`src/rtl/qu_common.sv`:
```
// Shared types for the Qu retire path: uop classes,
// memory-queue entries and per-channel retire slots.
package qu_common;

    localparam int NUM_RETIRE_CH     = 2;
    localparam int PHY_RF_ADDR_WIDTH = 6;
    localparam int ROB_ADDR_WIDTH    = 5;

    typedef logic [31:0]                  phy_rf_data_t;
    typedef logic [31:0]                  pc_t;
    typedef logic [ROB_ADDR_WIDTH-1:0]    rob_addr_t;
    typedef logic [PHY_RF_ADDR_WIDTH-1:0] phy_rf_addr_t;

    typedef enum logic [3:0] {
        OP_NOP = 4'd0,
        OP_ADD = 4'd1,
        OP_SUB = 4'd2,
        OP_AND = 4'd3,
        OP_OR  = 4'd4,
        OP_BEQ = 4'd5,
        OP_BNE = 4'd6,
        OP_BLT = 4'd7,
        OP_LW  = 4'd8,
        OP_SW  = 4'd9
    } op_t;

    typedef enum logic [2:0] {
        UC_NOP,
        UC_ALU,
        UC_BRANCH,
        UC_LOAD,
        UC_STORE
    } uop_class_t;

    typedef struct packed {
        op_t          op;
        phy_rf_data_t vj;
        phy_rf_data_t vk;
        phy_rf_data_t a;
        phy_rf_addr_t dest;
        rob_addr_t    rob_addr;
    } res_st_cell_t;

    typedef struct packed {
        uop_class_t   cls;
        logic [31:0]  addr;
        logic [31:0]  data;
        phy_rf_addr_t dest;
        rob_addr_t    rob_addr;
    } mem_q_entry_t;

    typedef struct packed {
        logic         wr;
        logic         ret;
        phy_rf_addr_t dest;
        phy_rf_data_t data;
        rob_addr_t    rob;
        logic         mp;
        pc_t          tgt;
    } ret_slot_t;

    function automatic uop_class_t uop_class(op_t op);
        uop_class_t c;
        case (op)
            OP_ADD, OP_SUB, OP_AND, OP_OR: c = UC_ALU;
            OP_BEQ, OP_BNE, OP_BLT:        c = UC_BRANCH;
            OP_LW:                         c = UC_LOAD;
            OP_SW:                         c = UC_STORE;
            default:                       c = UC_NOP;
        endcase
        return c;
    endfunction

endpackage

```
`src/rtl/mem_op_queue.sv`:
```
// Memory-op FIFO: up to NUM_CH in-order pushes per cycle,
// one pop, head and occupancy exposed to the issue FSM.
module mem_op_queue
    import qu_common::*;
#(
    parameter  int NUM_CH = NUM_RETIRE_CH,
    parameter  int DEPTH  = 4,
    localparam int AW     = $clog2(DEPTH),
    localparam int CW     = AW + 1
) (
    input  logic                      clk,
    input  logic                      rst,
    input  logic [NUM_CH-1:0]         push_en,
    input  mem_q_entry_t [NUM_CH-1:0] push_data,
    input  logic                      pop,
    output logic [CW-1:0]             count,
    output mem_q_entry_t              head
);

    mem_q_entry_t   mem [DEPTH];
    logic [AW-1:0]  wr_ptr;
    logic [AW-1:0]  rd_ptr;
    logic [AW-1:0]  wa [NUM_CH];
    logic [CW-1:0]  npush;

    // Enabled channels are packed densely, lowest channel first.
    always_comb begin
        npush = '0;
        for (int i = 0; i < NUM_CH; i++) begin
            wa[i] = wr_ptr + npush[AW-1:0];
            npush = npush + CW'(push_en[i]);
        end
    end

    always_ff @(posedge clk) begin
        for (int i = 0; i < NUM_CH; i++) begin
            if (push_en[i]) mem[wa[i]] <= push_data[i];
        end
    end

    always_ff @(posedge clk or negedge rst) begin
        if (!rst) begin
            wr_ptr <= '0;
            rd_ptr <= '0;
            count  <= '0;
        end else begin
            wr_ptr <= wr_ptr + npush[AW-1:0];
            if (pop) rd_ptr <= rd_ptr + AW'(1);
            count <= count + npush - CW'(pop);
        end
    end

    assign head = mem[rd_ptr];

endmodule

```
`src/rtl/retire_nway.sv`:
```
// N-channel retire/writeback stage: single-cycle ALU and
// branch retire, serialised loads/stores, branch redirect.
module retire_nway
    import qu_common::*;
#(
    parameter int NUM_CH   = NUM_RETIRE_CH,
    parameter int MQ_DEPTH = 4
) (
    input  logic                                      clk,
    input  logic                                      rst,
    input  logic [NUM_CH-1:0]                         op_valid_in,
    input  res_st_cell_t [NUM_CH-1:0]                 op_in,
    input  phy_rf_data_t [NUM_CH-1:0]                 value_in,
    input  logic [NUM_CH-1:0]                         comp_result_in,
    output logic                                      op_ready_out,
    output logic [NUM_CH-1:0]                         phy_rf_wr_en,
    output logic [NUM_CH-1:0][PHY_RF_ADDR_WIDTH-1:0]  phy_rf_wr_addr,
    output phy_rf_data_t [NUM_CH-1:0]                 phy_rf_wr_data,
    output logic [NUM_CH-1:0]                         busy_table_wr_en,
    output logic [NUM_CH-1:0][PHY_RF_ADDR_WIDTH-1:0]  busy_table_wr_addr,
    output logic [NUM_CH-1:0]                         busy_table_wr_data,
    output logic [NUM_CH-1:0]                         retire_en,
    output rob_addr_t [NUM_CH-1:0]                    retire_rob_addr,
    output phy_rf_data_t [NUM_CH-1:0]                 retire_value,
    output logic                                      mispredicted_branch,
    output pc_t                                       pc_to_jump,
    output logic                                      dmem_wr_en_out,
    output logic                                      dmem_rd_en_out,
    output logic [31:0]                               dmem_addr_out,
    output logic [31:0]                               dmem_data_out,
    input  logic                                      dmem_valid_in,
    input  logic [31:0]                               dmem_data_in
);

    localparam int CW = $clog2(MQ_DEPTH) + 1;

    typedef enum logic [1:0] {
        S_IDLE,
        S_REQ,
        S_WAIT
    } mstate_t;

    mstate_t                   state;
    mstate_t                   state_nx;
    uop_class_t                cls [NUM_CH];
    logic [NUM_CH-1:0]         live;
    logic [NUM_CH-1:0]         push_en;
    mem_q_entry_t [NUM_CH-1:0] push_data;
    ret_slot_t                 nxt [NUM_CH];
    ret_slot_t                 slot_q [NUM_CH];
    ret_slot_t                 skid_q;
    ret_slot_t                 mem_ret;
    logic                      skid_v;
    logic                      ready_q;
    logic                      mem_done;
    logic [CW-1:0]             count;
    logic [CW:0]               free;
    mem_q_entry_t              head;
    logic                      unused_vk;

    // A pop this cycle frees a slot for the incoming bundle.
    assign free = (CW+1)'(MQ_DEPTH) - (CW+1)'(count)
                + (CW+1)'(mem_done);
    assign op_ready_out = ready_q && !skid_v
                       && free >= (CW+1)'(NUM_CH);

    always_comb begin : accept
        logic found;
        found     = 1'b0;
        unused_vk = 1'b0;
        for (int i = 0; i < NUM_CH; i++) begin
            cls[i]       = uop_class(op_in[i].op);
            unused_vk    = unused_vk ^ (^op_in[i].vk);
            live[i]      = op_ready_out && op_valid_in[i]
                        && cls[i] != UC_NOP && !found;
            nxt[i]       = '0;
            push_en[i]   = 1'b0;
            push_data[i] = '{
                cls:      cls[i],
                addr:     op_in[i].vj + op_in[i].a,
                data:     value_in[i],
                dest:     op_in[i].dest,
                rob_addr: op_in[i].rob_addr
            };
            if (live[i]) begin
                unique case (1'b1)
                    cls[i] == UC_ALU: begin
                        nxt[i].wr   = 1'b1;
                        nxt[i].ret  = 1'b1;
                        nxt[i].dest = op_in[i].dest;
                        nxt[i].data = value_in[i];
                        nxt[i].rob  = op_in[i].rob_addr;
                    end
                    cls[i] == UC_BRANCH: begin
                        nxt[i].ret = 1'b1;
                        nxt[i].rob = op_in[i].rob_addr;
                        nxt[i].mp  = comp_result_in[i];
                        nxt[i].tgt = op_in[i].a;
                        found      = comp_result_in[i];
                    end
                    default: push_en[i] = 1'b1;
                endcase
            end
        end
    end

    mem_op_queue #(
        .NUM_CH (NUM_CH),
        .DEPTH  (MQ_DEPTH)
    ) u_mq (
        .clk       (clk),
        .rst       (rst),
        .push_en   (push_en),
        .push_data (push_data),
        .pop       (mem_done),
        .count     (count),
        .head      (head)
    );

    always_comb begin
        state_nx       = state;
        mem_done       = 1'b0;
        dmem_rd_en_out = 1'b0;
        dmem_wr_en_out = 1'b0;
        dmem_addr_out  = '0;
        dmem_data_out  = '0;
        unique case (state)
            S_IDLE: if (count != '0) state_nx = S_REQ;
            S_REQ: begin
                dmem_rd_en_out = head.cls == UC_LOAD;
                dmem_wr_en_out = head.cls == UC_STORE;
                dmem_addr_out  = head.addr;
                dmem_data_out  = head.data;
                state_nx       = S_WAIT;
            end
            S_WAIT: begin
                if (dmem_valid_in) begin
                    mem_done = 1'b1;
                    state_nx = S_IDLE;
                end
            end
            default: state_nx = S_IDLE;
        endcase
    end

    always_comb begin
        mem_ret      = '0;
        mem_ret.ret  = 1'b1;
        mem_ret.wr   = head.cls == UC_LOAD;
        mem_ret.dest = head.dest;
        mem_ret.rob  = head.rob_addr;
        if (head.cls == UC_LOAD) mem_ret.data = dmem_data_in;
    end

    // Memory retire owns channel 0; a colliding result waits in skid.
    always_ff @(posedge clk or negedge rst) begin
        if (!rst) begin
            state   <= S_IDLE;
            ready_q <= 1'b0;
            skid_v  <= 1'b0;
            skid_q  <= '0;
            for (int i = 0; i < NUM_CH; i++) slot_q[i] <= '0;
        end else begin
            state   <= state_nx;
            ready_q <= 1'b1;
            for (int i = 1; i < NUM_CH; i++) slot_q[i] <= nxt[i];
            if (mem_done) begin
                slot_q[0] <= mem_ret;
                if (nxt[0].ret) begin
                    skid_q <= nxt[0];
                    skid_v <= 1'b1;
                end
            end else if (skid_v) begin
                slot_q[0] <= skid_q;
                skid_v    <= 1'b0;
            end else begin
                slot_q[0] <= nxt[0];
            end
        end
    end

    always_comb begin
        mispredicted_branch = 1'b0;
        pc_to_jump          = '0;
        busy_table_wr_data  = '0;
        for (int i = NUM_CH - 1; i >= 0; i--) begin
            phy_rf_wr_en[i]       = slot_q[i].wr;
            phy_rf_wr_addr[i]     = slot_q[i].dest;
            phy_rf_wr_data[i]     = slot_q[i].data;
            busy_table_wr_en[i]   = slot_q[i].wr;
            busy_table_wr_addr[i] = slot_q[i].dest;
            retire_en[i]          = slot_q[i].ret;
            retire_rob_addr[i]    = slot_q[i].rob;
            retire_value[i]       = slot_q[i].data;
            if (slot_q[i].mp) begin
                mispredicted_branch = 1'b1;
                pc_to_jump          = slot_q[i].tgt;
            end
        end
    end

endmodule
```
`config.mk`:
```
export PLATFORM = ihp-sg13g2
export DESIGN_NAME = retire_nway
export DESIGN_NICKNAME = d
export VERILOG_FILES = /design/src/rtl/qu_common.sv /design/src/rtl/mem_op_queue.sv /design/src/rtl/retire_nway.sv
export SDC_FILE = /design/constraint.sdc
export NUM_CORES = 1
export LEC_CHECK = 0
export ABC_AREA = 1
export BUFFER_PORTS_ARGS = -buffer_cell sg13g2_buf_4
export CORE_ASPECT_RATIO = 1.25
export CORE_MARGIN = 20
export CORE_UTILIZATION = 35
export CTS_BUF_LIST = sg13g2_buf_8
export DETAILED_ROUTE_END_ITERATION = 7
export GPL_TIMING_DRIVEN = 0
export PLACE_DENSITY = 0.62
export SKIP_CTS_REPAIR_TIMING = 1
export SYNTH_ARGS = -nofsm -noshare
export SYNTH_HDL_FRONTEND = slang
export SYNTH_SLANG_ARGS = --single-unit
```
`constraint.sdc`:
```
create_clock -name clk -period 4.9 [get_ports clk]
set_input_delay 0.49 -clock clk [delete_from_list [all_inputs] [get_ports clk]]
set_output_delay 0.49 -clock clk [all_outputs]
set_load 0.01 [all_outputs]
```
==> reports/metrics.yaml, run 1 <==
outcome: "finished with violations"
failed_checks: "max-fanout violations"
via_per_inst: 6.06
initial_core_util: 0.355
fin_setup_tns_ns: 0
tap_cells: 0
gp_congestion: 0.553
wl_metal3_um: 81300
antenna_found_initial: 0
cp_slowest_cell: "buf_1"
grt_use_total: 0.126
gr-total-overflow: 0
hold_class: "in2reg"
layout_common_cells: "buf_1 (681), nand2_1 (586), dfrbpq_1 (557), buf_4 (503), inv_1 (483)"
n_fill_cell: 9889
grt_pass1_vias: 30000
p_leak_uw: 5.90
skew_ns: 0.0175
worstSetupEndpointType: "flop"
setup_viol: 0
synthesis.area_um2: 56200
power.density_nw_per_um2: 216
clock_latency_ns: 0.40
rows: 117
port-buffer-count: 484
clock-sinks: 557
ant_nets: 0
metal2_length_um: 97700
synth_cell_types: 38
cts_buffer_depth: 3
drc: 0
post_dp_cell_area_um2: 67500
ioPinCount: 595
fin_nets: 5451
grt_setup_unrepaired: "false"
area_growth_pct: 24.3
cp-start-kind: "flop"
drv_fanout: 1
dp_hpwl_um: 161000
wl_um: 194000
route.vias.total: 31100
syn-instance-count: 3961
first_iter_violations: 2379
vdd_drop_max_mv: 12.7
maxSlewHeadroom: 0.774
root_buffer: "buf_8"
crit_required_ns: 5.16
die_h_um: 488
synth_seq_cells: 557
critPathMaxFanout: 8
numCtsBuffers: 87
cts_tree: "built"
cts.clk_slew.worst_paths_ns: 0.04
wl_metal4_um: 14400
final_util: 0.441
cp.arrival_ns: 4.83
drtPass1Iterations: 5
regArea_um2: 27300
finalCriticalPeriod_ns: 4.57
grt_max_degree: 17
timing.final.crit_share: 0.933
maxCapViolations: 0
total_power_uw: 15100
fp.dieArea_um2: 194000
worstMarginPinSlew_ns: 0.567
htree_levels: 4
place_inst: 5037
die_w_um: 398
hold_viol_final: 0
num_antenna_cells: 0
grt_pass1_wl_um: 265000
max_stage_delay_ns: 0.41
drive_gt1_frac: 0.154
core_um2: 158000
ys_seq_area_frac: 0.486
slew_violations: 0
multi_input_area_um2: 21700
fin_cells: 5136
syn_area_per_cell_um2: 14.2
final_area_um2: 69800
wl_per_cell_um: 37.7
clock.fmax_mhz: 219
crit_type: "reg2reg"
final_common_cell: "buf_1"
yosys_warnings: 1
-- state kept, by name (all words and copies together) (netlist names) --
register and cells:
busy_table_wr_addr 12, busy_table_wr_en 2, phy_rf_wr_data 64, ready_q 1, retire_en 2, retire_rob_addr 10, skid_q 78, skid_v 1
slot_q 66, state 2, u_mq.count 3, u_mq.mem 312, u_mq.rd_ptr 2, u_mq.wr_ptr 2
-- cell usage after synthesis --
cell	count	area, µm²
a21o_1	60	762
a21oi_1	437	3960
a21oi_2	2	29.0
a221oi_1	9	131
a22oi_1	173	1880
and2_1	9	81.6
and3_1	1	12.7
and3_2	1	12.7
buf_1	402	2920
buf_16	3	136
buf_2	34	308
buf_4	19	276
buf_8	27	637
dfrbpq_1	557	27300
dlygate4sd2_1	2	29.0
inv_1	482	2620
inv_16	2	68.9
inv_2	10	72.6
inv_4	5	54.4
mux2_1	5	90.7
nand2_1	586	4250
nand2_2	95	1030
nand2b_1	70	635
nand2b_2	3	43.5
nand3_1	186	1690
nor2_1	158	1150
nor2_2	2	21.8
nor2b_1	12	109
nor2b_2	1	12.7
nor3_1	43	390
o21ai_1	475	4310
or2_1	22	200
or2_2	4	43.5
or3_1	2	25.4
tiehi	1	7.26
tielo	1	7.26
xnor2_1	20	290
xor2_1	40	581
-- metal layers --
metal   track usage  vias to the layer above  share of wire
Metal1            -                    15200              -
Metal4       0.0107                       39          0.074
Metal3        0.190                     1450           0.42
Metal5            0                        -         0.0015
Metal2        0.319                    14400           0.50
-- kinds of logic (layout without fill, tap and decap cells) --
group,after synthesis,after routing,synth area share
simple gates,1195,1195,0.173
compound gates,1156,1156,0.197
buf+inv,986,1848,0.127
flops,557,557,0.486
xor+xnor,60,60,0.0155
mux,5,5,0.00162
other cells,2,315,0.000258
-- power by group --
part           switching, µW  internal (µW)
Clock                   1260           1460
Combinational           2550           1530
Sequential               371           7920
-- stage by stage --
step                      setup WS, ns  hold WS (ns)
after floorplan                   2.27         0.263
after global placement           0.953         0.277
after detailed placement        0.0663         0.281
after CTS                        0.388         0.193
after global routing            0.0711         0.169
final                            0.328         0.260
-- worst max-delay path: cells and delay by family, from the launching register on --
family	cells	cell delay (ns)
flip-flops	1	0.20
AO/OA/AOI/OAI	3	0.40
buffers and inverters	16	2.64
AND/OR/NAND/NOR	10	1.16
-- path summary, 6_finish.rpt --
| check | endpoint | cells past startpoint | slack [ns] | startpoint |
|---|---|---|---|---|
| max | u_mq.mem[3][54] | 29 | 0.33 | state[1] |
| min | phy_rf_wr_data[2] | 3 | 0.26 | dmem_data_in[2] |
| max reg2reg | u_mq.mem[3][54] | 29 | 0.33 | state[1] |
| min reg2reg | skid_q[59] | 2 | 0.29 | skid_q[59] |
| max in group asynchronous | skid_q[30] | 6 | 3.12 | rst |
| min in group asynchronous | phy_rf_wr_data[34] | 3 | 0.86 | rst |
-- layout make-up --
| cell class | instances | area share |
|---|---|---|
| Buffer | 487 | 0.0617 |
| Timing Repair Buffer | 763 | 0.130 |
| Clock buffer | 97 | 0.0328 |
| Inverter | 499 | 0.0404 |
| Tie cell | 315 | 0.0328 |
| Clock inverter | 2 | 0.000182 |
| Multi-Input combinational cell | 2416 | 0.312 |
| Sequential cell | 557 | 0.391 |
(Power assumes the default switching activity.)
==> run 2: changes to the inputs <==
- CORE_UTILIZATION: 35 -> 40
- PLACE_DENSITY: 0.62 -> 0.68
- clock period: 4.9 -> 5.5 ns (I/O delays scaled with it)
==> reports/metrics.yaml, run 2 (synthesized netlist as in run 1, its figures left out) <==
hold_class: "reg2reg"
vdd_drop_max_mv: 4.91  # -61%
rows: 110  # -6.0%
p_leak_uw: 4.72  # -20%
crit_required_ns: 5.76  # +0.60 ns
rr_endpoint: "u_mq.mem[3][51]"
wl_um: 187000  # -3.5%
hold_viol_final: 0  # unchanged
r2r.worst_path.cells: 29  # unchanged
first_iter_violations: 2648  # +11%
ioPinCount: 595  # unchanged
power.density_nw_per_um2: 192  # -11%
grt_setup_unrepaired: "false"
fp.dieArea_um2: 172000  # -11%
drc: 0  # unchanged
cts.clk_slew.worst_paths_ns: 0.04  # about the same
grt_pass1_vias: 30000  # +0.12%
die_h_um: 459  # -5.9%
finalCriticalPeriod_ns: 4.93
tap_cells: 0  # unchanged
cp_slowest_cell: "nand3_1"
timing.final.crit_share: 0.897
critPathMaxFanout: 8  # unchanged
drtPass1Iterations: 5  # unchanged
core_um2: 139000  # -12%
largest_reg_flops: 312  # unchanged
cp.arrival_ns: 5.19  # +0.36 ns
place_inst: 5036  # -0.020%
dp_hpwl_um: 155000  # -3.7%
crit_start: "dmem_valid_in"
gr-total-overflow: 0  # unchanged
timing.rr.start: "state[1]"
grt_use_total: 0.138  # +0.0116
numCtsBuffers: 87  # unchanged
slew_violations: 0  # unchanged
crit_type: "in2reg"
holdCritStartpoint: "u_mq.mem[3][75]"
grt_pass1_wl_um: 259000  # -2.3%
fin_cells: 5139  # +0.058%
fin_setup_tns_ns: 0  # unchanged
cts_tree: "built"
cts_buffer_depth: 3  # unchanged
clock.fmax_mhz: 203
clock-sinks: 557  # unchanged
area_growth_pct: 24.3  # about the same
die_w_um: 375  # -5.8%
outcome: "finished with violations"
setup_viol: 0  # unchanged
root_buffer: "buf_8"
antenna_found_initial: 2  # +2
maxSlewHeadroom: 0.771  # -0.00275
route.vias.total: 31300  # +0.56%
fin_nets: 5451  # unchanged
failed_checks: "max-fanout violations"
via_per_inst: 6.09  # +0.50%
drive_gt1_frac: 0.154  # unchanged
r2r_slack_ns: 0.59  # +0.26 ns
final_common_cell: "buf_1"
port-buffer-count: 484  # unchanged
clock_latency_ns: 0.40  # about the same
worstSetupEndpointType: "flop"
wl_per_cell_um: 36.4  # -3.6%
layout_common_cells: "buf_1 (681), nand2_1 (586), dfrbpq_1 (557), buf_4 (503), inv_1 (483)"
gp_congestion: 0.584  # +5.6%
worstMarginPinSlew_ns: 0.574  # +0.00689 ns
maxCapViolations: 0  # unchanged
final_util: 0.502  # +0.0611
skew_ns: 0.0179  # +0.000420 ns
initial_core_util: 0.404  # +0.0491
max_stage_delay_ns: 0.44  # +0.03 ns
grt_max_degree: 17  # unchanged
cp-endpoint: "u_mq.mem[3][51]"
drv_fanout: 2  # +1
cp-start-kind: "input pin"
ant_nets: 0  # unchanged
n_fill_cell: 8283  # -16%
htree_levels: 4  # unchanged
[run 2: cell count changes in the layout (fill, tap and decap cells not counted)]
cell / delta
antennanp: +3
[run 2: worst min path at each step]
stage	cells past startpoint	endpoint
finish	2	u_mq.mem[3][75]
global placement	1	skid_q[76]
detailed placement	1	skid_q[76]
global route	3	phy_rf_wr_data[20]
floorplan	1	skid_q[76]
CTS	3	phy_rf_wr_data[25]
[run 2: power by group]
group / switching, µW / total [µW] / internal, µW
clock network: 1100 / 2410 / 1300
logic: 2250 / 3620 / 1360
registers: 335 / 7390 / 7050
[run 2: worst max-delay path, delay by kind of cell]
kind	cells	cell delay (ns)
simple gates	10	1.57
buf+inv	17	2.63
compound gates	3	0.41
[run 2: final cells by class]
cell class              instances  area (µm²)  share of cell area
clock buffers                  97        2290              0.0328
flip-flops and latches        557       27300               0.391
inverters                     499        2820              0.0404
repair buffers                763        9050               0.130
plain buffers                 487        4300              0.0616
multi-input cells            2416       21700               0.312
diodes                          3        16.3            0.000234
clock inverters                 2        12.7            0.000182
tie cells                     315        2290              0.0327
[run 2: per-stage QoR]
| step | hold slack (ns) | power, µW | setup WS (ns) | area, µm² |
|---|---|---|---|---|
| 4_1_cts | 0.262 | 13300 | 0.791 | 69800 |
| 5_1_grt | 0.233 | 13900 | 0.468 | 69800 |
| 2_1_floorplan | 0.263 | 9250 | 2.81 | 58400 |
| 3_5_place_dp | 0.276 | 11000 | 0.379 | 67500 |
| 3_3_place_gp | 0.274 | 10700 | 1.45 | 65500 |
| 6_report | 0.290 | 13400 | 0.567 | 69800 |
[run 2: routing by layer]
layer,share of wire,vias up,wire length (µm),GRT usage
Metal1,-,15200,-,-
Metal2,0.48,14400,90000,0.340
Metal3,0.42,1620,78400,0.207
Metal4,0.097,50,18100,0.0204
Metal5,0.0021,-,390,0.000294
==> run 3: changes to the inputs <==
- CORE_UTILIZATION: 40 -> 45
- HOLD_SLACK_MARGIN: unset -> 0.02
- PLACE_DENSITY: 0.68 -> 0.74
- clock period: 5.5 -> 5.63 ns (I/O delays scaled with it)
==> reports/metrics.yaml, run 3 (synthesized netlist as in run 1, its figures left out) <==
outcome: "finished with violations"
failed_checks: "max-fanout violations"
worstSetupEndpointType: "flop"
via_per_inst: 6.15  # +1.0%
route.vias.total: 31600  # +1.0%
tap_cells: 0  # unchanged
root_buffer: "buf_8"
critPathMaxFanout: 8  # unchanged
antenna_found_initial: 1  # -1
clock-sinks: 557  # unchanged
cp-start-kind: "input pin"
hold_class: "reg2reg"
clock_latency_ns: 0.40  # about the same
dp_hpwl_um: 150000  # -3.0%
maxCapViolations: 0  # unchanged
ioPinCount: 595  # unchanged
setup_viol: 0  # unchanged
grt_use_total: 0.149  # +0.0106
first_iter_violations: 2781  # +5.0%
initial_core_util: 0.457  # +0.0530
slew_violations: 0  # unchanged
timing.final.crit_share: 0.841
vdd_drop_max_mv: 7.75  # +58%
drc: 0  # unchanged
finalCriticalPeriod_ns: 4.73
fin_setup_tns_ns: 0  # unchanged
fin_nets: 5452  # +0.018%
maxSlewHeadroom: 0.783  # +0.0116
cts.clk_slew.worst_paths_ns: 0.03  # about the same
largest_reg_flops: 312  # unchanged
worstMarginPinSlew_ns: 0.545  # -0.0290 ns
gp_congestion: 0.578  # -1.0%
core_um2: 123000  # -12%
place_inst: 5038  # +0.040%
gr-total-overflow: 0  # unchanged
drive_gt1_frac: 0.154  # -0.000255
htree_levels: 4  # unchanged
hold_viol_final: 0  # unchanged
grt_max_degree: 17  # unchanged
power.density_nw_per_um2: 187  # -2.4%
cts_buffer_depth: 3  # unchanged
cp.arrival_ns: 4.99  # -0.20 ns
num_antenna_cells: 0  # -3
fin_cells: 5138  # -0.019%
p_leak_uw: 3.74  # -21%
die_w_um: 356  # -5.1%
grt_pass1_wl_um: 253000  # -2.3%
clock.fmax_mhz: 211
final_common_cell: "buf_1"
drv_fanout: 1  # -1
ant_nets: 0  # unchanged
area_growth_pct: 24.3  # about the same
grt_pass1_vias: 30100  # +0.14%
rows: 103  # -6.4%
n_fill_cell: 6870  # -17%
skew_ns: 0.0173  # -0.000568 ns
total_power_uw: 13100  # -2.4%
holdWs_ns: 0.291  # +0.00124 ns
cp_slowest_cell: "nand3_1"
wl_um: 182000  # -2.7%
die_h_um: 435  # -5.2%
wl_per_cell_um: 35.4  # -2.7%
crit_required_ns: 5.88  # +0.12 ns
layout_common_cells: "buf_1 (682), nand2_1 (586), dfrbpq_1 (557), buf_4 (503), inv_1 (485)"
cts_tree: "built"
drtPass1Iterations: 7  # +2
grt_setup_unrepaired: "false"
numCtsBuffers: 87  # unchanged
fp.dieArea_um2: 155000  # -10%
port-buffer-count: 484  # unchanged
crit_type: "in2reg"
max_stage_delay_ns: 0.39  # -0.05 ns
run 3: changes by cell type in the layout (fill, tap and decap cells not counted), sizes merged:
| cell | previous run | this run |
|---|---|---|
| antennanp | 3 | 0 |
| buf | 1345 | 1346 |
| inv | 501 | 502 |
run 3: layout make-up:
type / instances / area (µm²) / share of cell area
Buffer: 487 / 4300 / 0.0617
Clock buffer: 97 / 2290 / 0.0328
Clock inverter: 3 / 16.3 / 0.000234
Inverter: 499 / 2820 / 0.0404
Multi-Input combinational cell: 2416 / 21700 / 0.312
Sequential cell: 557 / 27300 / 0.391
Tie cell: 315 / 2290 / 0.0327
Timing Repair Buffer: 764 / 9060 / 0.130
run 3: per-layer routing:
metal,vias to the layer above,GRT usage,wire length [µm]
Metal3,1928,0.241,81400
Metal2,14300,0.341,80000
Metal5,-,0.00224,1560
Metal4,120,0.0212,18900
Metal1,15200,-,-
run 3: critical path: cells and delay by family:
family,cells,cell delay [ns]
buffers and inverters,17,2.53
and+or+nand+nor,10,1.46
AOI/OAI and AO/OA,3,0.43
run 3: worst paths after layout:
kind	depth (start not counted)	to	startpoint	slack [ns]
hold reg to reg	2	skid_q[59]	skid_q[59]	0.29
setup reg to reg	29	u_mq.mem[3][57]	state[1]	0.96
min in group asynchronous	2	retire_rob_addr[6]	rst	0.62
hold / removal	2	skid_q[59]	skid_q[59]	0.29
setup / recovery	30	u_mq.mem[3][57]	dmem_valid_in	0.90
max in group asynchronous	6	phy_rf_wr_data[12]	rst	3.88
run 3: power by group:
part           switching, µW  internal (µW)
registers                327           6890
logic                   2200           1330
clock network           1070           1270
total                   3590           9490
run 3: per-stage QoR:
stage	util	instance area, µm²	worst slack, ns
3_3_place_gp	0.532	65500	1.64
3_5_place_dp	0.549	67500	0.710
6_report	0.568	69800	0.898
4_1_cts	0.568	69800	1.12
2_1_floorplan	-	58400	2.93
5_1_grt	0.568	69800	0.792
